Note: the PDK is modified. The flow below ran on ASAP7 with modified .lib files, in which the cells' delays, pin capacitances and power were randomly rescaled. The results are therefore not those of the original ASAP7. The other PDK files (.lef, .gds, wire RC) are unchanged.

`src/rtl/npc_lsu_pkg.sv`:
```
// npc_lsu_pkg: shared types and helpers for the NPC load/store unit.
//   size_e        : access size encoding (byte/half/word/double)
//   state_e       : LSU handshake FSM states
//   is_misaligned : 1 when the low address bits are not a multiple of the size
//   size_bytes    : number of bytes touched by an access of the given size
package npc_lsu_pkg;

  typedef enum logic [1:0] {
    SZ_B = 2'd0,
    SZ_H = 2'd1,
    SZ_W = 2'd2,
    SZ_D = 2'd3
  } size_e;

  typedef enum logic [1:0] {
    IDLE = 2'd0,
    REQ  = 2'd1,
    WAIT = 2'd2,
    RESP = 2'd3
  } state_e;

  // Only the three low address bits matter for any legal access size.
  function automatic logic is_misaligned(input logic [2:0] addr_lo, input logic [1:0] size);
    case (size_e'(size))
      SZ_B:    return 1'b0;
      SZ_H:    return addr_lo[0];
      SZ_W:    return |addr_lo[1:0];
      default: return |addr_lo;
    endcase
  endfunction

  function automatic logic [3:0] size_bytes(input logic [1:0] size);
    return 4'd1 << size;
  endfunction

endpackage

```
`src/rtl/npc_lsu_align.sv`:
```
// npc_lsu_align: combinational lane logic for the LSU.
//   addr_lo_i   : byte offset of the access within the aligned XLEN word
//   size_i      : access size (size_e encoding)
//   unsigned_i  : zero-extend instead of sign-extend the load result
//   wdata_i     : right-aligned store data
//   rdata_i     : full aligned word returned by memory
//   wmask_o     : byte strobes for a store of this size at this lane
//   wdata_o     : low 2^size bytes of wdata_i replicated across all lanes
//   rdata_o     : selected lane, sign- or zero-extended to XLEN
module npc_lsu_align
  import npc_lsu_pkg::*;
#(
  parameter  int XLEN = 32,
  localparam int NB   = XLEN / 8,
  localparam int LW   = $clog2(NB)
) (
  input  logic [LW-1:0]   addr_lo_i,
  input  logic [1:0]      size_i,
  input  logic            unsigned_i,
  input  logic [XLEN-1:0] wdata_i,
  input  logic [XLEN-1:0] rdata_i,
  output logic [NB-1:0]   wmask_o,
  output logic [XLEN-1:0] wdata_o,
  output logic [XLEN-1:0] rdata_o
);

  logic [3:0]      nbytes;
  logic [NB-1:0]   ones;
  logic [XLEN-1:0] shifted;
  logic [XLEN-1:0] low_mask;
  logic            sign;

  // Write strobes: a contiguous run of nbytes ones shifted to the lane.
  // Aligned accesses never shift ones past the top lane.
  always_comb begin
    nbytes  = size_bytes(size_i);
    ones    = (32'(nbytes) >= NB) ? '1 : ((NB'(1) << nbytes) - NB'(1));
    wmask_o = ones << addr_lo_i;
  end

  always_comb begin
    wdata_o = wdata_i;
    case (size_e'(size_i))
      SZ_B:    wdata_o = {NB{wdata_i[7:0]}};
      SZ_H:    wdata_o = {(NB/2){wdata_i[15:0]}};
      SZ_W:    wdata_o = {(NB/4){wdata_i[31:0]}};
      default: wdata_o = wdata_i;
    endcase
  end

  // Load path: bring the addressed lane down to bit 0, keep the access
  // width and fill the rest with the sign bit (or zeros when unsigned).
  always_comb begin
    shifted  = rdata_i >> {addr_lo_i, 3'b000};
    low_mask = '1;
    sign     = 1'b0;
    case (size_e'(size_i))
      SZ_B: begin
        low_mask = XLEN'(8'hFF);
        sign     = shifted[7];
      end
      SZ_H: begin
        low_mask = XLEN'(16'hFFFF);
        sign     = shifted[15];
      end
      SZ_W: begin
        low_mask = XLEN'(32'hFFFF_FFFF);
        sign     = shifted[31];
      end
      default: begin
        low_mask = '1;
        sign     = 1'b0;
      end
    endcase
    rdata_o = (shifted & low_mask) | ({XLEN{sign & ~unsigned_i}} & ~low_mask);
  end

endmodule

```
`src/rtl/npc_lsu_hs.sv`:
```
// npc_lsu_hs: load/store unit with a valid/ready handshake toward memory.
//   clk, rst            : clock, synchronous active-low reset
//   req_*               : EXU request (store flag, size, unsigned, address, data)
//   resp_*              : EXU response (extended load data, error flag)
//   mem_req_*, mem_wen, mem_addr, mem_wdata, mem_wmask : aligned memory request
//   mem_resp_*, mem_rdata                              : memory response / write-ack
//
// Handshake rule on every channel: a transfer happens at a rising clk edge
// where valid and ready are both 1; once valid is raised, valid and its
// payload stay unchanged until that transfer (the only exception is an
// abandoned memory request on timeout or reset).
//
// Flow: IDLE accepts one request; a misaligned or illegal-size request goes
// straight to RESP with an error. Otherwise REQ presents the aligned memory
// request, WAIT takes the response or write-ack, and RESP holds the result
// until the EXU takes it. A timeout counter covers REQ+WAIT; if memory already
// owes us a response when the timeout fires, the drain flag swallows it later.
module npc_lsu_hs
  import npc_lsu_pkg::*;
#(
  parameter  int XLEN    = 32,
  parameter  int TIMEOUT = 256,
  localparam int NB      = XLEN / 8
) (
  input  logic            clk,
  input  logic            rst,
  input  logic            req_valid,
  output logic            req_ready,
  input  logic            req_wen,
  input  logic [1:0]      req_size,
  input  logic            req_unsigned,
  input  logic [XLEN-1:0] req_addr,
  input  logic [XLEN-1:0] req_wdata,
  output logic            resp_valid,
  input  logic            resp_ready,
  output logic [XLEN-1:0] resp_rdata,
  output logic            resp_err,
  output logic            mem_req_valid,
  input  logic            mem_req_ready,
  output logic            mem_wen,
  output logic [XLEN-1:0] mem_addr,
  output logic [XLEN-1:0] mem_wdata,
  output logic [NB-1:0]   mem_wmask,
  input  logic            mem_resp_valid,
  output logic            mem_resp_ready,
  input  logic [XLEN-1:0] mem_rdata
);

  localparam int             LW      = $clog2(NB);
  localparam int             CW      = (TIMEOUT > 1) ? $clog2(TIMEOUT) : 1;
  localparam logic [CW-1:0]  TO_LAST = CW'(TIMEOUT - 1);

  state_e          state_q;
  logic [CW-1:0]   cnt_q;
  logic            drain_q;
  logic            wen_q;
  logic [1:0]      size_q;
  logic            uns_q;
  logic [XLEN-1:0] addr_q;
  logic [XLEN-1:0] wdata_q;
  logic [XLEN-1:0] rdata_q;
  logic            err_q;

  logic            in_idle, in_req, in_wait, in_resp;
  logic            accept;
  logic            bad_req;
  logic            timeout_hit;
  logic [NB-1:0]   al_wmask;
  logic [XLEN-1:0] al_wdata;
  logic [XLEN-1:0] al_rdata;

  npc_lsu_align #(.XLEN(XLEN)) u_align (
    .addr_lo_i  (addr_q[LW-1:0]),
    .size_i     (size_q),
    .unsigned_i (uns_q),
    .wdata_i    (wdata_q),
    .rdata_i    (mem_rdata),
    .wmask_o    (al_wmask),
    .wdata_o    (al_wdata),
    .rdata_o    (al_rdata)
  );

  assign in_idle = (state_q == IDLE);
  assign in_req  = (state_q == REQ);
  assign in_wait = (state_q == WAIT);
  assign in_resp = (state_q == RESP);

  // Every handshake output is gated by rst so the interface is quiet for
  // the whole time reset is held, not just after the first reset edge.
  assign req_ready      = rst && in_idle && !drain_q;
  assign mem_req_valid  = rst && in_req;
  assign mem_resp_ready = rst && (in_wait || (drain_q && (in_idle || in_resp)));
  assign resp_valid     = rst && in_resp;

  assign mem_wen    = mem_req_valid && wen_q;
  assign mem_addr   = mem_req_valid ? {addr_q[XLEN-1:LW], {LW{1'b0}}} : '0;
  assign mem_wdata  = mem_wen ? al_wdata : '0;
  assign mem_wmask  = mem_wen ? al_wmask : '0;
  assign resp_rdata = resp_valid ? rdata_q : '0;
  assign resp_err   = resp_valid && err_q;

  assign accept      = req_valid && req_ready;
  assign bad_req     = is_misaligned(req_addr[2:0], req_size) ||
                       ((XLEN == 32) && (req_size == 2'd3));
  assign timeout_hit = (TIMEOUT != 0) && (cnt_q == TO_LAST);

  always_ff @(posedge clk) begin
    if (!rst) begin
      state_q <= IDLE;
      cnt_q   <= '0;
      drain_q <= 1'b0;
      wen_q   <= 1'b0;
      size_q  <= 2'd0;
      uns_q   <= 1'b0;
      addr_q  <= '0;
      wdata_q <= '0;
      rdata_q <= '0;
      err_q   <= 1'b0;
    end else begin
      // The late response of a timed-out access is swallowed here.
      if (drain_q && mem_resp_valid && mem_resp_ready) begin
        drain_q <= 1'b0;
      end

      case (state_q)
        IDLE: begin
          if (accept) begin
            wen_q   <= req_wen;
            size_q  <= req_size;
            uns_q   <= req_unsigned;
            addr_q  <= req_addr;
            wdata_q <= req_wdata;
            if (bad_req) begin
              state_q <= RESP;
              rdata_q <= '0;
              err_q   <= 1'b1;
            end else begin
              state_q <= REQ;
              cnt_q   <= '0;
            end
          end
        end

        REQ: begin
          cnt_q <= cnt_q + CW'(1);
          if (timeout_hit) begin
            state_q <= RESP;
            rdata_q <= '0;
            err_q   <= 1'b1;
            // Request handed over on the last cycle: memory still owes a reply.
            if (mem_req_ready) drain_q <= 1'b1;
          end else if (mem_req_ready) begin
            state_q <= WAIT;
          end
        end

        WAIT: begin
          cnt_q <= cnt_q + CW'(1);
          // A response arriving on the timeout cycle still completes normally.
          if (mem_resp_valid) begin
            state_q <= RESP;
            rdata_q <= wen_q ? '0 : al_rdata;
            err_q   <= 1'b0;
          end else if (timeout_hit) begin
            state_q <= RESP;
            rdata_q <= '0;
            err_q   <= 1'b1;
            drain_q <= 1'b1;
          end
        end

        RESP: begin
          if (resp_ready) state_q <= IDLE;
        end

        default: state_q <= IDLE;
      endcase
    end
  end

endmodule

```
`config.mk`:
```
export PLATFORM = asap7
export DESIGN_NAME = npc_lsu_hs
export DESIGN_NICKNAME = d
export VERILOG_FILES = /design/src/rtl/npc_lsu_pkg.sv /design/src/rtl/npc_lsu_align.sv /design/src/rtl/npc_lsu_hs.sv
export SDC_FILE = /design/constraint.sdc
export NUM_CORES = 1
export LEC_CHECK = 0
export ABC_AREA = 1
export BC_NLDM_LIB_FILES = /design/modified/asap7sc7p5t_AO_RVT_FF_nldm_211120.lib /design/modified/asap7sc7p5t_INVBUF_RVT_FF_nldm_220122.lib /design/modified/asap7sc7p5t_OA_RVT_FF_nldm_211120.lib /design/modified/asap7sc7p5t_SIMPLE_RVT_FF_nldm_211120.lib /design/modified/asap7sc7p5t_SEQ_RVT_FF_nldm_220123.lib
export BUFFER_PORTS_ARGS = -buffer_cell BUFx4_ASAP7_75t_R
export CORE_UTILIZATION = 59
export CORNER = BC
export CTS_CLUSTER_SIZE = 28
export DETAILED_ROUTE_END_ITERATION = 8
export PLACE_DENSITY_LB_ADDON = 0.3
export SLEW_MARGIN = 5
export SYNTH_ARGS = -nofsm -noshare
export SYNTH_HDL_FRONTEND = slang
export SYNTH_SLANG_ARGS = --single-unit
```
`constraint.sdc`:
```
# times in ps, capacitances in fF
create_clock -name clk -period 350 [get_ports clk]
set_input_delay 17.5 -clock clk [delete_from_list [all_inputs] [get_ports clk]]
set_output_delay 17.5 -clock clk [all_outputs]
set_load 3 [all_outputs]
```
`asap7_excerpts/config.mk`:
```
# Some lines of asap7/config.mk
# The design's config.mk overrides what is set with ?=.
export DONT_USE_CELLS          = *x1p*_ASAP7* *xp*_ASAP7*
export DONT_USE_CELLS          += SDF* ICG*
export IO_PLACER_H             ?= M4
export IO_PLACER_V             ?= M5
export MIN_ROUTING_LAYER       ?= M2
export MIN_CLK_ROUTING_LAYER   ?= M4
export MAX_ROUTING_LAYER       ?= M7
```
`asap7_excerpts/tech.lef`:
```
# Some lines of asap7/lef/asap7_tech_1x_201209.lef
LAYER M1
  TYPE ROUTING ;
  DIRECTION VERTICAL ;
  PITCH 0.036 ;
  WIDTH 0.018 ;
END M1
LAYER M2
  TYPE ROUTING ;
  DIRECTION HORIZONTAL ;
  WIDTH 0.018 ;
  PITCH 0.045 0.036 ;
END M2
LAYER M3
  TYPE ROUTING ;
  DIRECTION VERTICAL ;
  PITCH 0.036 ;
  WIDTH 0.018 ;
END M3
LAYER M4
  TYPE ROUTING ;
  DIRECTION HORIZONTAL ;
  PITCH 0.048 ;
  WIDTH 0.024 ;
END M4
LAYER M5
  TYPE ROUTING ;
  DIRECTION VERTICAL ;
  PITCH 0.048 ;
  WIDTH 0.024 ;
END M5
LAYER M6
  TYPE ROUTING ;
  DIRECTION HORIZONTAL ;
  PITCH 0.064 ;
  WIDTH 0.032 ;
END M6
LAYER M7
  TYPE ROUTING ;
  DIRECTION VERTICAL ;
  PITCH 0.064 ;
  WIDTH 0.032 ;
  TYPE ROUTING ;
  DIRECTION VERTICAL ;
END M7
# Some lines of asap7/lef/asap7sc7p5t_28_R_1x_220121a.lef
SITE asap7sc7p5t
  CLASS CORE ;
  SIZE 0.054 BY 0.270 ;
END asap7sc7p5t
```
`asap7_excerpts/setRC.tcl`:
```
# Some lines of asap7/setRC.tcl
# kohm/um and fF/um, for estimates until the routed wires are extracted.
set_layer_rc -layer M2 -resistance 4.62311E-02 -capacitance 1.84542E-01
set_layer_rc -layer M3 -resistance 3.63251E-02 -capacitance 1.53955E-01
set_layer_rc -layer M4 -resistance 2.03083E-02 -capacitance 1.89434E-01
set_layer_rc -layer M5 -resistance 1.93005E-02 -capacitance 1.71593E-01
set_layer_rc -layer M6 -resistance 1.18619E-02 -capacitance 1.76146E-01
set_layer_rc -layer M7 -resistance 1.25311E-02 -capacitance 1.47030E-01
set_wire_rc -signal -resistance 3.23151E-02 -capacitance 1.73323E-01
set_wire_rc -clock -resistance 5.13971E-02 -capacitance 1.44549E-01
```
`asap7_excerpts/modified/cells.lib`:
```
/* modified .lib: these are not the original PDK's values */
/* Excerpt of the modified library that the flow read. Cells: for some kinds of gate, the type with
   the most instances after synthesis (run 1). Some cells of the worst setup path after layout (run
   1) are included. Some of that path's arcs have their delay table, with only the index points near
   the path's slews and loads. The other tables are samples, cut to their first index points. All
   files have the units and conditions of the first. Everything else is left out. */
/* /design/modified/asap7sc7p5t_AO_RVT_FF_nldm_211120.lib (modified) */
library (asap7sc7p5t_AO_RVT_FF_nldm_211120) {
  delay_model : table_lookup;
  capacitive_load_unit (1,ff);
  leakage_power_unit : "1pW";
  time_unit : "1ps";
  voltage_unit : "1V";
  input_threshold_pct_fall : 50;
  input_threshold_pct_rise : 50;
  nom_voltage : 0.77;
  output_threshold_pct_fall : 50;
  output_threshold_pct_rise : 50;
  slew_lower_threshold_pct_fall : 10;
  slew_lower_threshold_pct_rise : 10;
  slew_upper_threshold_pct_fall : 90;
  slew_upper_threshold_pct_rise : 90;
  lu_table_template (delay_template_7x7_x1) {
    variable_1 : input_net_transition;
    variable_2 : total_output_net_capacitance;
  }
  cell (AO21x1_ASAP7_75t_R) {
    area : 0.08748;
    leakage_power () {
      value : 52.4897;
    }
    pin (Y) {
      direction : output;
      function : "(A1 * A2) + (B)";
      max_capacitance : 46.08;
      timing () {
        related_pin : "A1";
        timing_sense : positive_unate;
        timing_type : combinational;
        cell_rise (delay_template_7x7_x1) {
          index_1 ("5, 10, 20");
          index_2 ("0.72, 1.44, 2.88");
          values ( \
            "15.1358, 17.928, 22.9293", \
            "16.2135, 19.0103, 24.0049", \
            "17.9979, 20.8458, 25.8936" \
          );
        }
      }
    }
    pin (A1) {
      direction : input;
      capacitance : 0.520807;
    }
    pin (A2) {
      direction : input;
      capacitance : 0.532705;
    }
    pin (B) {
      direction : input;
      capacitance : 0.532949;
    }
  }
}
/* /design/modified/asap7sc7p5t_INVBUF_RVT_FF_nldm_220122.lib (modified) */
library (asap7sc7p5t_INVBUF_RVT_FF_nldm_211120) {
  lu_table_template (delay_template_7x7_x1) {
    variable_1 : input_net_transition;
    variable_2 : total_output_net_capacitance;
  }
  cell (BUFx2_ASAP7_75t_R) {
    area : 0.0729;
    leakage_power () {
      value : 53.0569;
    }
    pin (Y) {
      direction : output;
      function : "A";
      max_capacitance : 92.16;
    }
    pin (A) {
      direction : input;
      capacitance : 0.709762;
    }
  }
  cell (BUFx4_ASAP7_75t_R) {
    area : 0.10206;
    pin (Y) {
      direction : output;
      function : "A";
      max_capacitance : 184.32;
      timing () {
        related_pin : "A";
        timing_sense : positive_unate;
        timing_type : combinational;
        cell_fall (delay_template_7x7_x1) {
          index_1 ("10, 20");
          index_2 ("2.88, 5.76, 11.52");
          values ( \
            "20.6574, 23.2957, 27.6125", \
            "24.1609, 26.7837, 31.0986" \
          );
        }
      }
    }
    pin (A) {
      direction : input;
      capacitance : 0.715818;
    }
  }
  cell (INVx1_ASAP7_75t_R) {
    area : 0.04374;
    leakage_power () {
      value : 24.136;
    }
    pin (Y) {
      direction : output;
      function : "!A";
      max_capacitance : 46.08;
    }
    pin (A) {
      direction : input;
      capacitance : 0.670042;
    }
  }
  cell (INVx3_ASAP7_75t_R) {
    area : 0.0729;
    pin (Y) {
      direction : output;
      function : "!A";
      max_capacitance : 92.16;
      timing () {
        related_pin : "A";
        timing_sense : negative_unate;
        timing_type : combinational;
        cell_rise (delay_template_7x7_x1) {
          index_1 ("20, 40, 80");
          index_2 ("2.88, 5.76, 11.52");
          values ( \
            "11.4596, 15.7601, 22.431", \
            "15.3198, 21.1069, 29.868", \
            "20.5706, 28.3916, 39.8523" \
          );
        }
      }
    }
    pin (A) {
      direction : input;
      capacitance : 1.92026;
    }
  }
}
/* /design/modified/asap7sc7p5t_OA_RVT_FF_nldm_211120.lib (modified) */
library (asap7sc7p5t_OA_RVT_FF_nldm_211120) {
  lu_table_template (delay_template_7x7_x1) {
    variable_1 : input_net_transition;
    variable_2 : total_output_net_capacitance;
  }
  power_lut_template (power_template_7x7_x1) {
    variable_1 : input_transition_time;
    variable_2 : total_output_net_capacitance;
  }
  cell (OAI21x1_ASAP7_75t_R) {
    area : 0.11664;
    leakage_power () {
      value : 39.3771;
    }
    pin (Y) {
      direction : output;
      function : "(!A1 * !A2) + (!B)";
      max_capacitance : 46.08;
      timing () {
        related_pin : "A1";
        timing_sense : negative_unate;
        timing_type : combinational;
        cell_rise (delay_template_7x7_x1) {
          index_1 ("5, 10");
          index_2 ("0.72, 1.44");
          values ( \
            "7.85282, 9.82624", \
            "9.40341, 11.3459" \
          );
        }
      }
      internal_power () {
        related_pin : "B";
        when : "(!A1 * A2)";
        rise_power (power_template_7x7_x1) {
          index_1 ("5, 10, 20");
          index_2 ("0.72, 1.44");
          values ( \
            "0.282449, 0.28791", \
            "0.275905, 0.279201", \
            "0.275983, 0.278485" \
          );
        }
      }
    }
    pin (A1) {
      direction : input;
      capacitance : 1.37552;
    }
    pin (A2) {
      direction : input;
      capacitance : 1.1976;
    }
    pin (B) {
      direction : input;
      capacitance : 1.53057;
    }
  }
}
/* /design/modified/asap7sc7p5t_SIMPLE_RVT_FF_nldm_211120.lib (modified) */
library (asap7sc7p5t_SIMPLE_RVT_FF_nldm_250407) {
  lu_table_template (delay_template_7x7) {
    variable_1 : input_net_transition;
    variable_2 : total_output_net_capacitance;
  }
  power_lut_template (power_template_7x7) {
    variable_1 : input_transition_time;
    variable_2 : total_output_net_capacitance;
  }
  cell (AND2x2_ASAP7_75t_R) {
    area : 0.08748;
    cell_leakage_power : 58.4893;
    leakage_power () {
      value : 58.4893;
    }
    pin (Y) {
      direction : output;
      function : "(A * B)";
      max_capacitance : 92.16;
      timing () {
        related_pin : "B";
        timing_sense : positive_unate;
        timing_type : combinational;
        cell_fall (delay_template_7x7) {
          index_1 ("40, 80");
          index_2 ("1.44, 2.88");
          values ( \
            "41.5001, 45.6695", \
            "53.4688, 57.9619" \
          );
        }
      }
    }
    pin (A) {
      direction : input;
      capacitance : 0.508974;
    }
    pin (B) {
      direction : input;
      capacitance : 0.51931;
    }
  }
  cell (AND2x4_ASAP7_75t_R) {
    area : 0.1458;
    pin (Y) {
      direction : output;
      function : "(A * B)";
      max_capacitance : 184.32;
      timing () {
        related_pin : "A";
        timing_sense : positive_unate;
        timing_type : combinational;
        cell_fall (delay_template_7x7) {
          index_1 ("40, 80, 160");
          index_2 ("23.04, 46.08");
          values ( \
            "66.2809, 90.1245", \
            "79.7857, 103.694", \
            "99.5282, 123.479" \
          );
        }
      }
    }
    pin (A) {
      direction : input;
      capacitance : 1.01546;
    }
    pin (B) {
      direction : input;
      capacitance : 0.97857;
    }
  }
  cell (NAND2x1_ASAP7_75t_R) {
    area : 0.08748;
    cell_leakage_power : 54.7671;
    leakage_power () {
      value : 54.7671;
    }
    pin (Y) {
      direction : output;
      function : "(!A) + (!B)";
      max_capacitance : 46.08;
      timing () {
        related_pin : "A";
        timing_sense : negative_unate;
        timing_type : combinational;
        cell_rise (delay_template_7x7) {
          index_1 ("5, 10, 20");
          index_2 ("0.72, 1.44, 2.88");
          values ( \
            "12.6406, 15.9042, 22.2484", \
            "15.3122, 18.5954, 24.9827", \
            "20.0397, 23.9462, 30.5853" \
          );
        }
      }
    }
    pin (A) {
      direction : input;
      capacitance : 1.21925;
    }
    pin (B) {
      direction : input;
      capacitance : 1.22102;
    }
  }
  cell (NOR2x1_ASAP7_75t_R) {
    area : 0.08748;
    cell_leakage_power : 28.8999;
    leakage_power () {
      value : 28.8999;
    }
    pin (Y) {
      direction : output;
      function : "(!A * !B)";
      max_capacitance : 46.08;
      internal_power () {
        related_pin : "B";
        rise_power (power_template_7x7) {
          index_1 ("5, 10, 20");
          index_2 ("0.72, 1.44");
          values ( \
            "0.559466, 0.572395", \
            "0.545091, 0.555813", \
            "0.542551, 0.547991" \
          );
        }
      }
    }
    pin (A) {
      direction : input;
      capacitance : 0.958707;
    }
    pin (B) {
      direction : input;
      capacitance : 0.971687;
    }
  }
  cell (NOR2x2_ASAP7_75t_R) {
    area : 0.1458;
    pin (Y) {
      direction : output;
      function : "(!A * !B)";
      max_capacitance : 92.16;
      timing () {
        related_pin : "B";
        timing_sense : negative_unate;
        timing_type : combinational;
        cell_fall (delay_template_7x7) {
          index_1 ("20, 40");
          index_2 ("11.52, 23.04");
          values ( \
            "22.4522, 35.8404", \
            "28.4364, 42.1899" \
          );
        }
      }
    }
    pin (A) {
      direction : input;
      capacitance : 1.85531;
    }
    pin (B) {
      direction : input;
      capacitance : 1.95939;
    }
  }
  cell (OR2x2_ASAP7_75t_R) {
    area : 0.08748;
    cell_leakage_power : 55.5355;
    leakage_power () {
      value : 55.5355;
    }
    pin (Y) {
      direction : output;
      function : "(A) + (B)";
      max_capacitance : 92.16;
      timing () {
        related_pin : "A";
        timing_sense : positive_unate;
        timing_type : combinational;
        cell_rise (delay_template_7x7) {
          index_1 ("5, 10");
          index_2 ("1.44, 2.88, 5.76");
          values ( \
            "16.7119, 19.4676, 24.3256", \
            "18.5379, 21.2865, 26.1535" \
          );
        }
      }
    }
    pin (A) {
      direction : input;
      capacitance : 0.729131;
    }
    pin (B) {
      direction : input;
      capacitance : 0.726493;
    }
  }
  cell (TIELOx1_ASAP7_75t_R) {
    area : 0.04374;
    cell_leakage_power : 0.784841;
    leakage_power () {
      value : 0.784841;
    }
    pin (L) {
      direction : output;
      function : "0";
    }
  }
}
/* /design/modified/asap7sc7p5t_SEQ_RVT_FF_nldm_220123.lib (modified) */
library (asap7sc7p5t_SEQ_RVT_FF_nldm_220123) {
  lu_table_template (delay_template_7x7) {
    variable_1 : input_net_transition;
    variable_2 : total_output_net_capacitance;
  }
  power_lut_template (passive_power_template_7x1) {
    variable_1 : input_transition_time;
  }
  cell (DFFHQNx1_ASAP7_75t_R) {
    area : 0.2916;
    leakage_power () {
      value : 94.9397;
    }
    pin (QN) {
      direction : output;
      function : "IQN";
      max_capacitance : 46.08;
      timing () {
        related_pin : "CLK";
        timing_sense : non_unate;
        timing_type : rising_edge;
        cell_fall (delay_template_7x7) {
          index_1 ("20, 40");
          index_2 ("2.88, 5.76");
          values ( \
            "51.7595, 61.7735", \
            "56.189, 66.2027" \
          );
        }
      }
    }
    pin (CLK) {
      direction : input;
      capacitance : 0.574211;
      internal_power () {
        when : "(!D * !QN)";
        fall_power (passive_power_template_7x1) {
          index_1 ("5, 10");
          values ( \
            "0.678842, 0.673363" \
          );
        }
      }
    }
    pin (D) {
      direction : input;
      capacitance : 0.683485;
    }
    ff (IQN,IQNN) {
      clocked_on : "CLK";
      next_state : "!D";
    }
  }
}
```
# results with the modified .lib
=== After elaboration in Yosys (flattened, before gate mapping) ===
Index checks and enable logic that the tools add are counted.

* Muxes and demuxes: 37
* Reductions and logical operators: 27
* Shift operators: 4
* Bitwise logic cells: 6
* $add $sub $neg: 2
* $lt $le $gt $ge: 1
* Equal/unequal tests: 15

{| class="wikitable"
|+ Operators with widths
! cell !! number
|-
| 32-bit two-way mux || 8
|-
| 32-bit one-hot mux with 2 select lines || 2
|-
| 32-bit one-hot mux with 3 select lines || 1
|-
| 32-bit bitwise AND || 2
|-
| 32-bit inverter || 1
|-
| 32-bit OR || 1
|-
| 32-bit by 5-bit right shift with 32-bit output || 1
|-
| 8-bit two-way mux || 2
|-
| 8-bit one-hot mux with 2 select lines || 1
|-
| 2-bit two-way mux || 7
|-
| 1-bit logical AND || 11
|-
| 2-bit equality test, second input constant || 5
|-
| 1-bit two-way mux || 9
|-
| 1-bit one-hot mux with 3 select lines || 3
|-
| 8-bit by 1-bit adder with 8-bit output, second input constant || 1
|-
| 8-bit equality test, second input constant || 1
|-
| 4-bit two-way mux || 2
|-
| 2-bit one-hot mux with 4 select lines || 1
|-
| 2-bit by 1-bit equality test with 1-bit output, second input constant || 3
|-
| 2-bit zero test || 3
|-
| 3-bit by 2-bit != test with 1-bit output, second input constant || 2
|-
| 3-bit AND reduction || 2
|-
| 4-bit by 3-bit >= comparator with 1-bit output, second input constant || 1
|-
| 2-bit by 1-bit != test with 1-bit output, second input constant || 2
|-
| 16 further kinds || 20
|}

* Register bits: 112
* Output and inout bits: 106

=== Depth between registers and ports, before layout ===
Gate-level depths: netlist (run 1).

* Depth in word-level cells: 10
* Depth in mapped cells: 11
* Gate-level depth less buffers: 10

=== By module ===
From an unflattened synthesis (run 1), not the netlist that was laid out.

* Cell total of the unflattened synthesis: 1,070
* Area total of the unflattened synthesis: 118.331 µm²

{| class="wikitable"
|+ By module, submodules not included
! module !! area each (µm²) !! times used !! sequential area each (µm²) !! cells each
|-
| npc_lsu_hs || 95.995 || 1 || 32.659 || 827
|-
| npc_lsu_align || 22.337 || 1 || 0.000 || 243
|}

=== Worst setup path after synthesis (run 1) ===
OpenSTA, ideal clock, no wires.

* Path kind: register to register
* Start: reg state_q[0]
* End: reg cnt_q[2]
* Setup slack: 120.6 ps
* Stages on the path, launching flop included: 10
* Setup time: 17.3 ps
* Required time: 332.7 ps
* Arrival: 212.1 ps
* Path through: DFFHQNx1 INVx3 NOR2x2 NAND2x2 NOR2x2 INVx3 AOI211x1 BUFx6f AO21x1 NOR2x1

* Cells in the longest elaborated chain, start to end: 6

{| class="wikitable"
|+ Ends and longest elaborated chain
! what !! RTL line !! source
|-
| start: declaration || npc_lsu_hs.sv:53 || <nowiki>state_e state_q;</nowiki>
|-
| start signal: assignment || npc_lsu_hs.sv:109 || <nowiki>state_q <= IDLE;</nowiki>
|-
| start signal: assignment || npc_lsu_hs.sv:134 || <nowiki>state_q <= RESP;</nowiki>
|-
| start signal: assignment || npc_lsu_hs.sv:138 || <nowiki>state_q <= REQ;</nowiki>
|-
| 2-bit zero test || npc_lsu_hs.sv:83, npc_lsu_hs.sv:125 ||
|-
| 1-bit logical AND (2 in series) || npc_lsu_hs.sv:90 || <nowiki>assign req_ready = rst && in_idle && !drain_q;</nowiki>
|-
| 1-bit logical AND || npc_lsu_hs.sv:102 || <nowiki>assign accept = req_valid && req_ready;</nowiki>
|-
| 2-bit by 1-bit != test with 1-bit output (no source line) || n/a ||
|-
| 3-bit AND reduction (no source line) || n/a ||
|-
| end signal: assignment || npc_lsu_hs.sv:145 || <nowiki>cnt_q <= cnt_q + CW'(1);</nowiki>
|-
| end signal: assignment || npc_lsu_hs.sv:158 || <nowiki>cnt_q <= cnt_q + CW'(1);</nowiki>
|-
| end: declaration || npc_lsu_hs.sv:54 || <nowiki>logic [CW-1:0] cnt_q;</nowiki>
|}

Parallel ways exist; a longest one is shown, timed or not.
A chain may end at the register's enable or synchronous reset.

=== Worst setup path after layout (run 1) ===
* Start: reg state_q[1]
* End: out mem_wdata[10]

* Cells in the longest elaborated chain, start to end: 4

{| class="wikitable"
|+ Ends and longest elaborated chain
! what !! RTL line !! source
|-
| 2-bit by 1-bit equality test with 1-bit output || npc_lsu_hs.sv:84 || <nowiki>assign in_req = (state_q == REQ);</nowiki>
|-
| 1-bit logical AND || npc_lsu_hs.sv:91 || <nowiki>assign mem_req_valid = rst && in_req;</nowiki>
|-
| 1-bit logical AND || npc_lsu_hs.sv:95 || <nowiki>assign mem_wen = mem_req_valid && wen_q;</nowiki>
|-
| 32-bit two-way mux || npc_lsu_hs.sv:97 || <nowiki>assign mem_wdata = mem_wen ? al_wdata : '0;</nowiki>
|-
| end: declaration || npc_lsu_hs.sv:42 || <nowiki>output logic [XLEN-1:0] mem_wdata,</nowiki>
|}

Every way passes these cells.

=== Use of the excerpt's cells after synthesis (run 1) ===
{| class="wikitable"
|+ Instances and area
! cell type !! number !! total area (µm²)
|-
| NOR2x1 || 200 || 17.496
|-
| INVx1 || 126 || 5.511
|-
| DFFHQNx1 || 112 || 32.659
|-
| OAI21x1 || 80 || 9.331
|-
| AO21x1 || 74 || 6.474
|-
| AND2x2 || 72 || 6.299
|-
| BUFx2 || 44 || 3.208
|-
| NAND2x1 || 12 || 1.050
|-
| NOR2x2 || 11 || 1.604
|-
| INVx3 || 5 || 0.364
|-
| BUFx4 || 2 || 0.204
|-
| OR2x2 || 1 || 0.087
|-
| TIELOx1 || 1 || 0.044
|-
| types not in the excerpt (14) || 196 || 21.418
|-
| all cells || 936 || 105.749
|}

=== Slew, load and delay along the final worst setup path (run 1) ===
Extracted parasitics: loads include the wires, and delays are computed at the effective capacitance, not at the whole load.

* Path kind: register to output
* Clock arrival at the launching flip-flop: 53.7 ps

{| class="wikitable"
|+ Arc by arc
! cell type !! timing arc !! edge in and out !! input wire delay (ps) !! input slew (ps) !! output load (fF) !! cell delay (ps) !! output arrival (ps)
|-
| DFFHQNx1 || CLK->QN || rise->fall || 0.0 || 26.5 || 4.62 || 59.1 || 112.8
|-
| INVx3 || A->Y || fall->rise || 0.3 || 39.1 || 5.68 || 20.5 || 133.6
|-
| NOR2x2 || B->Y || rise->fall || 0.5 || 25.7 || 15.29 || 26.9 || 161.0
|-
| AND2x4 || A->Y || fall->fall || 4.0 || 52.6 || 23.53 || 65.1 || 230.1
|-
| AND2x2 || B->Y || fall->fall || 11.7 || 73.5 || 1.16 || 50.6 || 292.4
|-
| BUFx4 || A->Y || fall->fall || 0.2 || 15.3 || 3.17 || 22.7 || 315.3
|}

* Arrival: 315.6 ps
* Required time: 332.5 ps
* Setup slack: 16.9 ps

# results with the modified .lib
==> flow_metrics.py, run 1 <==
metrics = {
    "logic_synthesis": {
        "biggest_area_contributors_in_the_synthesized_netlist": "DFFHQNx1_ASAP7_75t_R 31%, NOR2x1_ASAP7_75t_R 17%, OAI21x1_ASAP7_75t_R 8.8%",
        "synth.cell_area_um2": 106,
        "synthesis.area_per_instance_um2": 0.113,
        "postSynthCellCount": 936,
        "synth_top_area_frac": 0.309,
        "post-synth-top-count-cell": "NOR2x1_ASAP7_75t_R",
        "synth.top_cells.by_count": "200 x NOR2x1_ASAP7_75t_R, 126 x INVx1_ASAP7_75t_R, 112 x DFFHQNx1_ASAP7_75t_R, 80 x OAI21x1_ASAP7_75t_R, 74 x AO21x1_ASAP7_75t_R",
        "share_of_synthesized_area_occupied_by_flip_flops_and_latches": 0.309,
        "number_of_warnings_printed_during_yosys_synthesis": 1,
        "synth.ff_latch_count": 112,
        "netlist-cell-type-count": 27,
        "library_cell_occupying_the_most_area_in_the_post_synthesis_netlist": "DFFHQNx1_ASAP7_75t_R",
        "async_sr_flop_fraction": 0,
        "synth-main-ff-cell": "DFFHQNx1_ASAP7_75t_R",
    },
    "final_layout": {
        "area_growth_syn_to_layout_pct": 26.5,
        "design.final.nets": 1280,
        "final_instance_area_um2": 134,
        "instances_no_fill": 1277,
        "n_antenna_cell": 0,
        "final_layout_size_suffix_gt1_frac": 0.411,
    },
    "grt": {
        "top_usage_layer": "M2",
        "grt_max_degree": 57,
        "grt_use_total": 0.123,
        "global_route.overflow_total": 0,
        "grt_pass1_vias": 8087,
        "global_route.usage.m3": 0.248,
        "global_route_wire_length_before_repair_mm": 3.74,
        "use_m4": 0.0472,
        "grt_use_m2": 0.262,
    },
    "clocking": {
        "worst_setup_hold_path_clk_slew_ps": 27,
        "ctsRootBufferMaster": "BUFx4_ASAP7_75t_R",
        "clock_sinks": 112,
        "number_of_buffers_added_by_the_clock_tree_synthesis_step": 9,
        "cts_htree_levels": 3,
        "cts_post_setup_buffers_inserted": 0,
        "clock_path_buffers": 2,
        "clock_latency_ps": 54,
        "tritoncts": "done",
    },
    "placement": {
        "port_buffers": 209,
        "detailed_place_hpwl_mm": 1.67,
        "preCtsSetupSlack_ps": 52.4,
        "placed_inst_area_um2": 126,
        "gp_congestion": 0.599,
        "post-place-cells": 1193,
    },
    "setup_path": {
        "crit_type": "reg2out",
        "worst_setup_path_end_kind": "output pin",
        "crit_path_max_fanout": 29,
        "cp-start-kind": "flip-flop",
        "worst-endpoint-required_ps": 333,
        "critPathArrivalTime_ps": 316,
    },
    "timing": {
        "layout_min_cycle_time_ps": 333,
        "report.final.slew_viol_count": 0,
        "final.period_utilization": 0.952,
        "grt_setup_unrepaired": "false",
        "setup-violations-final": 0,
        "finalHoldViolCount": 0,
        "setup_slack_ps": 16.9,
        "max_freq_mhz": 3000,
        "finClkSkew_ps": 4.68,
        "tightestPinTransition_ps": 182,
        "maxSlewHeadroom": 0.432,
        "setup-tns-final_ps": 0,
    },
    "die": {
        "start_util": 0.599,
        "die_w_um": 15.4,
        "design.portCount": 212,
        "core_region_area_um2": 176,
        "fp.dieH_um": 15.4,
        "total_die_area_um2": 237,
        "floorplan.rows": 49,
    },
    "drt": {
        "dr_wl_m3_mm": 1.12,
        "initialDrtViolationCount": 218,
        "routed_wire_length_per_instance_um": 1.85,
        "route.m4.wl_um": 276,
        "vias": 8316,
        "drt_wl_total_mm": 2.36,
        "detail_route.wirelength.m2_um": 845,
        "viasPerCell": 6.51,
        "drt_drc_violations_left": 0,
        "drt.antenna.violating_nets": 0,
        "first_pass_iters": 4,
    },
    "run_status": {
        "run_status": "finished, final reports clean",
    },
    "power_and_ir_drop": {
        "static-leakage-power_uw": 0.0523,
        "total_power_uw": 1750,
        "worst_vdd_ir_uv": 5120,
        "pwr_density_cell_mw_per_mm2": 13100,
    },
    "run": {
        "maxCapViolations": 0,
    },
    "worst_hold_path": {
        "worst_hold_path_type": "in2reg",
    },
}
[state kept, by name, indices dropped and copies added, names as in the netlist]
| signal | count |
|---|---|
| addr_q | 32 |
| rdata_q | 32 |
| wdata_q | 32 |
| cnt_q | 8 |
| size_q | 2 |
| state_q | 2 |
| drain_q | 1 |
| err_q | 1 |
| uns_q | 1 |
| wen_q | 1 |
[where the power goes]
group / total [uW] / switching (uW) / internal (uW) / leakage (uW)
Sequential: 655 / 69.7 / 585 / 0.0115
Clock: 308 / 189 / 119 / 0.00148
Combinational: 785 / 541 / 244 / 0.0393
Total: 1750 / 800 / 949 / 0.0523
[critical path: stages, from the launching register on]
cell	delay, ps
DFFHQNx1_ASAP7_75t_R	59
INVx3_ASAP7_75t_R	20
NOR2x2_ASAP7_75t_R	27
AND2x4_ASAP7_75t_R	65
AND2x2_ASAP7_75t_R	51
BUFx4_ASAP7_75t_R	23
[routing by layer]
metal / vias to the layer above / share of wire
M1: 3402 / -
M2: 4311 / 0.36
M3: 486 / 0.48
M4: 117 / 0.12
M5: 0 / 0.050
M6: 0 / 0
M7: - / 0
[final timing paths]
kind / start / to / slack, ps / cells past startpoint
max: state_q[1]$_SDFFE_PN0P_ / mem_wdata[10] / 17 / 5
min: req_addr[7] / addr_q[7]$_SDFFE_PN0P_ / 2 / 4
min reg2reg: wdata_q[31]$_SDFFE_PN0P_ / wdata_q[31]$_SDFFE_PN0P_ / 52 / 2
max reg2reg: state_q[1]$_SDFFE_PN0P_ / rdata_q[13]$_SDFFE_PN0P_ / 64 / 9
[what timing repair did]
| item | CTS | global route |
|---|---|---|
| hold buffers | 64 | 4 |
| hold endpoints to repair | 73 | 4 |
| setup endpoints to repair | 12 | 0 |
| resized for setup | 1 | 0 |
[logic make-up after synthesis]
group                  count (synthesis)  synth area share
flip-flops                           112             0.309
AND/OR/NAND/NOR                      325             0.284
other                                  1          0.000414
AO/OA/AOI/OAI                        293             0.294
buffers and inverters                205             0.113
[through the flow]
stage / utilization / hold slack (ps)
3_5_place_dp: 0.714 / 47.7
2_1_floorplan: - / 30.3
3_3_place_gp: 0.714 / 47.7
5_1_grt: 0.758 / 0.421
6_report: 0.758 / 2.19
4_1_cts: 0.757 / 0.0669
[cell type report]
class	instances	area [um2]
Tie cell	2	0.0875
Tap cell	98	2.86
Multi-Input combinational cell	618	61.2
Sequential cell	112	32.7
Fill cell	912	42.7
Timing Repair Buffer	293	27.8
Clock buffer	14	2.43
Inverter	138	6.36
Clock inverter	2	0.437
[cell usage in the layout (no fill, tap or decap)]
cell type                 Yosys  final
DFFHQNx1_ASAP7_75t_R        112    112
AND3x1_ASAP7_75t_R           17     16
OA211x2_ASAP7_75t_R           5      5
AND3x2_ASAP7_75t_R            0      1
OAI21x1_ASAP7_75t_R          80     80
OR2x2_ASAP7_75t_R             1      1
NOR2x2_ASAP7_75t_R           11     11
INVx5_ASAP7_75t_R             1      1
AOI211x1_ASAP7_75t_R          1      1
AO21x1_ASAP7_75t_R           74     74
TIELOx1_ASAP7_75t_R           1      2
NAND2x2_ASAP7_75t_R           4      4
INVx3_ASAP7_75t_R             5      5
OA21x2_ASAP7_75t_R           69     69
BUFx24_ASAP7_75t_R            0      2
NOR2x1_ASAP7_75t_R          200    200
CKINVDCx6p67_ASAP7_75t_R      0      1
INVx1_ASAP7_75t_R           126    126
INVx2_ASAP7_75t_R             5      5
AOI21x1_ASAP7_75t_R          64     64
BUFx3_ASAP7_75t_R            15     14
NAND2x1_ASAP7_75t_R          12     12
AND2x4_ASAP7_75t_R            0      1
NOR3x1_ASAP7_75t_R            2      2
BUFx12_ASAP7_75t_R            0      2
NOR3x2_ASAP7_75t_R            1      1
BUFx6f_ASAP7_75t_R            6      2
BUFx2_ASAP7_75t_R            44     68
AND2x2_ASAP7_75t_R           72     71
NAND3x1_ASAP7_75t_R           5      5
BUFx4_ASAP7_75t_R             2    218
BUFx8_ASAP7_75t_R             0      1
INVx4_ASAP7_75t_R             1      2
No activity file was read; power rests on OpenSTA's default activity.
==> run 2, diff against run 1 <==
--- a/config.mk
+++ b/config.mk
@@ -8,7 +8,9 @@
 export ABC_AREA = 1
 export BC_NLDM_LIB_FILES = /design/modified/asap7sc7p5t_AO_RVT_FF_nldm_211120.lib /design/modified/asap7sc7p5t_INVBUF_RVT_FF_nldm_220122.lib /design/modified/asap7sc7p5t_OA_RVT_FF_nldm_211120.lib /design/modified/asap7sc7p5t_SIMPLE_RVT_FF_nldm_211120.lib /design/modified/asap7sc7p5t_SEQ_RVT_FF_nldm_220123.lib
 export BUFFER_PORTS_ARGS = -buffer_cell BUFx4_ASAP7_75t_R
-export CORE_UTILIZATION = 59
+export CELL_PAD_IN_SITES_DETAIL_PLACEMENT = 1
+export CELL_PAD_IN_SITES_GLOBAL_PLACEMENT = 1
+export CORE_UTILIZATION = 45
 export CORNER = BC
 export CTS_CLUSTER_SIZE = 28
 export DETAILED_ROUTE_END_ITERATION = 8
==> constraint.sdc (replaced) <==
# times in ps, capacitances in fF
create_clock -name clk -period 350 [get_ports clk]
set_input_delay 70 -clock clk [delete_from_list [all_inputs] [get_ports clk]]
set_output_delay 70 -clock clk [all_outputs]
set_load 3 [all_outputs]
# results with the modified .lib
==> run 2 against run 1 <==
  * Die area up 27%
  * Flip-flop and latch count unchanged
  * Clock power down 3%
  * Non-clock buffer count shrank 62
  * Routed wire length increased by 9.1%
  * Cell count shrank 3.5%
  * Critical path depth is the same
  * Critical endpoint is now mem_wmask[2]
  * Register-to-register slack got worse by 7 ps
  * Largest cell class unchanged
  * Total power increased by 0.85%
  * Largest power group unchanged
  * Count of clock-buffer cells in the layout shrank 3
  * Worst setup slack worse by 6.2 ps
==> flow_metrics.py, run 2 (synthesized netlist as in run 1, its figures left out) <==
metrics = {
    "run_status": {
        "run_status": "finished, final reports clean",
    },
    "clocking": {
        "clock_sinks": 112,
        "hold_buffers": 0,
        "tritoncts": "done",
        "cts_htree_levels": 3,
        "ctsRootBufferMaster": "BUFx4_ASAP7_75t_R",
        "number_of_buffers_added_by_the_clock_tree_synthesis_step": 9,
        "clock_path_buffers": 2,
        "clock_latency_ps": 56,
        "worst_setup_hold_path_clk_slew_ps": 31,
    },
    "drt": {
        "initialDrtViolationCount": 107,
        "route.top_layer_used": "M5",
        "routed_wire_length_per_instance_um": 2.09,
        "first_pass_iters": 4,
        "dr_wl_m3_mm": 1.21,
        "drt_drc_violations_left": 0,
        "vias": 8080,
        "detail_route.wirelength.m2_um": 987,
        "route.m4.wl_um": 285,
        "drt.antenna.violating_nets": 0,
        "drt_wl_total_mm": 2.58,
        "viasPerCell": 6.56,
    },
    "timing": {
        "setup-tns-final_ps": 0,
        "max_freq_mhz": 2950,
        "maxSlewHeadroom": 0.397,
        "finClkSkew_ps": 6.17,
        "final.period_utilization": 0.969,
        "setup-violations-final": 0,
        "layout_min_cycle_time_ps": 339,
        "tightestPinTransition_ps": 193,
        "finalHoldViolCount": 0,
        "report.final.slew_viol_count": 0,
        "grt_setup_unrepaired": "false",
    },
    "power_and_ir_drop": {
        "static-leakage-power_uw": 0.0516,
        "p_clk_frac": 0.170,
        "worst_vdd_ir_uv": 6020,
        "pwr_density_cell_mw_per_mm2": 13500,
        "sw_frac_of_total": 0.476,
        "power.switching_uw": 839,
        "seqPwrFrac": 0.373,
        "cell_internal_pwr_uw": 924,
        "comb_power_share": 0.457,
    },
    "final_layout": {
        "layout_common_cells": "218 x BUFx4_ASAP7_75t_R, 201 x NOR2x1_ASAP7_75t_R, 126 x INVx1_ASAP7_75t_R",
        "instances_no_fill": 1232,
        "count_of_filler_cells_inserted_in_the_layout": 1793,
        "n_antenna_cell": 0,
        "final_layout_size_suffix_gt1_frac": 0.381,
        "design.final.nets": 1221,
        "largestRegisters": "addr_q (32), rdata_q (32), wdata_q (32)",
        "multiInputGateArea_um2": 62.0,
        "area_growth_syn_to_layout_pct": 23.9,
        "layout.area.seq_um2": 32.7,
        "most_common_cell_after_layout_fill_and_taps_aside": "BUFx4_ASAP7_75t_R",
    },
    "die": {
        "total_die_area_um2": 300,
        "start_util": 0.458,
        "design.portCount": 212,
        "die_w_um": 17.3,
        "floorplan.rows": 56,
        "fp.dieH_um": 17.3,
        "core_region_area_um2": 231,
    },
    "worst_hold_path": {
        "min_delay_path_depth": 4,
        "worst_hold_path_type": "in2reg",
    },
    "grt": {
        "grt_pass1_vias": 8141,
        "grt_max_degree": 86,
        "global_route_wire_length_before_repair_mm": 4.07,
        "global_route.overflow_total": 0,
        "grt_use_total": 0.105,
    },
    "placement": {
        "detailed_place_hpwl_mm": 1.92,
        "gp_congestion": 0.545,
        "port_buffers": 209,
        "post-place-cells": 1211,
    },
    "setup_path": {
        "crit_path_max_fanout": 11,
        "cp-start-kind": "flip-flop",
        "critPathArrivalTime_ps": 269,
        "worst_setup_path_end_kind": "output pin",
        "worst-endpoint-required_ps": 280,
        "crit_type": "reg2out",
        "reg2reg_depth": 9,
    },
    "run": {
        "maxCapViolations": 0,
    },
}
run 2: cell count changes in the layout (fill, tap and decap cells not counted), moves of 2 or more:
cell,previous run,this run
DFFHQNx1_ASAP7_75t_R,112,110
AND2x4_ASAP7_75t_R,1,10
AND2x2_ASAP7_75t_R,71,63
CKINVDCx8_ASAP7_75t_R,0,2
BUFx6f_ASAP7_75t_R,2,7
DFFHQNx2_ASAP7_75t_R,0,2
BUFx2_ASAP7_75t_R,68,0
run 2: layout make-up:
cell class / count / area share
multi-input combinational: 621 / 0.474
timing repair buffer: 231 / 0.181
tap: 112 / 0.0249
tie: 2 / 0.000668
sequential: 112 / 0.250
clock inverter: 5 / 0.00980
inverter: 138 / 0.0485
clock buffer: 11 / 0.0121
run 2: worst max-delay path, cell delays in order (launching register included):
cell and delay (ps):
DFFHQNx2_ASAP7_75t_R 60, INVx3_ASAP7_75t_R 20, NOR2x2_ASAP7_75t_R 22, AND2x6_ASAP7_75t_R 54
OA211x2_ASAP7_75t_R 34, BUFx4_ASAP7_75t_R 21
run 2: metrics by stage:
| stage | hold WS, ps | setup slack (ps) | utilization | power (uW) | area, um2 |
|---|---|---|---|---|---|
| 3_5_place_dp | 51.0 | 16.5 | 0.549 | 1470 | 127 |
| 6_report | 40.8 | 10.8 | 0.567 | 1760 | 131 |
| 5_1_grt | 38.7 | 0.901 | 0.567 | 1830 | 131 |
| 3_3_place_gp | 51.3 | 18.3 | 0.549 | 1460 | 127 |
| 4_1_cts | 39.9 | 6.30 | 0.566 | 1770 | 131 |
| 2_1_floorplan | 50.0 | 57.1 | - | 1340 | 106 |
run 2: power by group through the flow:
| stage | Clock [uW] | Combinational (uW) | Sequential (uW) |
|---|---|---|---|
| after floorplan | 0 | 684 | 661 |
| after global placement | 0 | 785 | 674 |
| after detailed placement | 0 | 791 | 675 |
| after CTS | 304 | 808 | 658 |
| after global routing | 317 | 848 | 664 |
| final | 300 | 806 | 658 |
run 2: final timing paths:
check / start / slack, ps / end
hold reg to reg: wdata_q[29]$_SDFFE_PN0P_ / 53 / wdata_q[29]$_SDFFE_PN0P_
setup / recovery: state_q[1]$_SDFFE_PN0P_ / 11 / mem_wmask[2]
hold / removal: req_wdata[27] / 41 / wdata_q[27]$_SDFFE_PN0P_
setup reg to reg: state_q[0]$_SDFFE_PN0P_ / 57 / addr_q[0]$_SDFFE_PN0P_
run 2: per-layer routing:
metal,GRT usage,vias to the layer above
M6,0,0
M3,0.205,400
M1,-,3287
M2,0.229,4282
M4,0.0537,111
M7,0,-
M5,0.0274,0
run 2: what timing repair did:
item                                    CTS  global route
cloned                                    3             0
setup buffers                             2             1
pin swaps                                 3             1
gates resized for setup                  11             1
endpoints found under the setup margin   28             2
hold endpoints to repair                  0             0
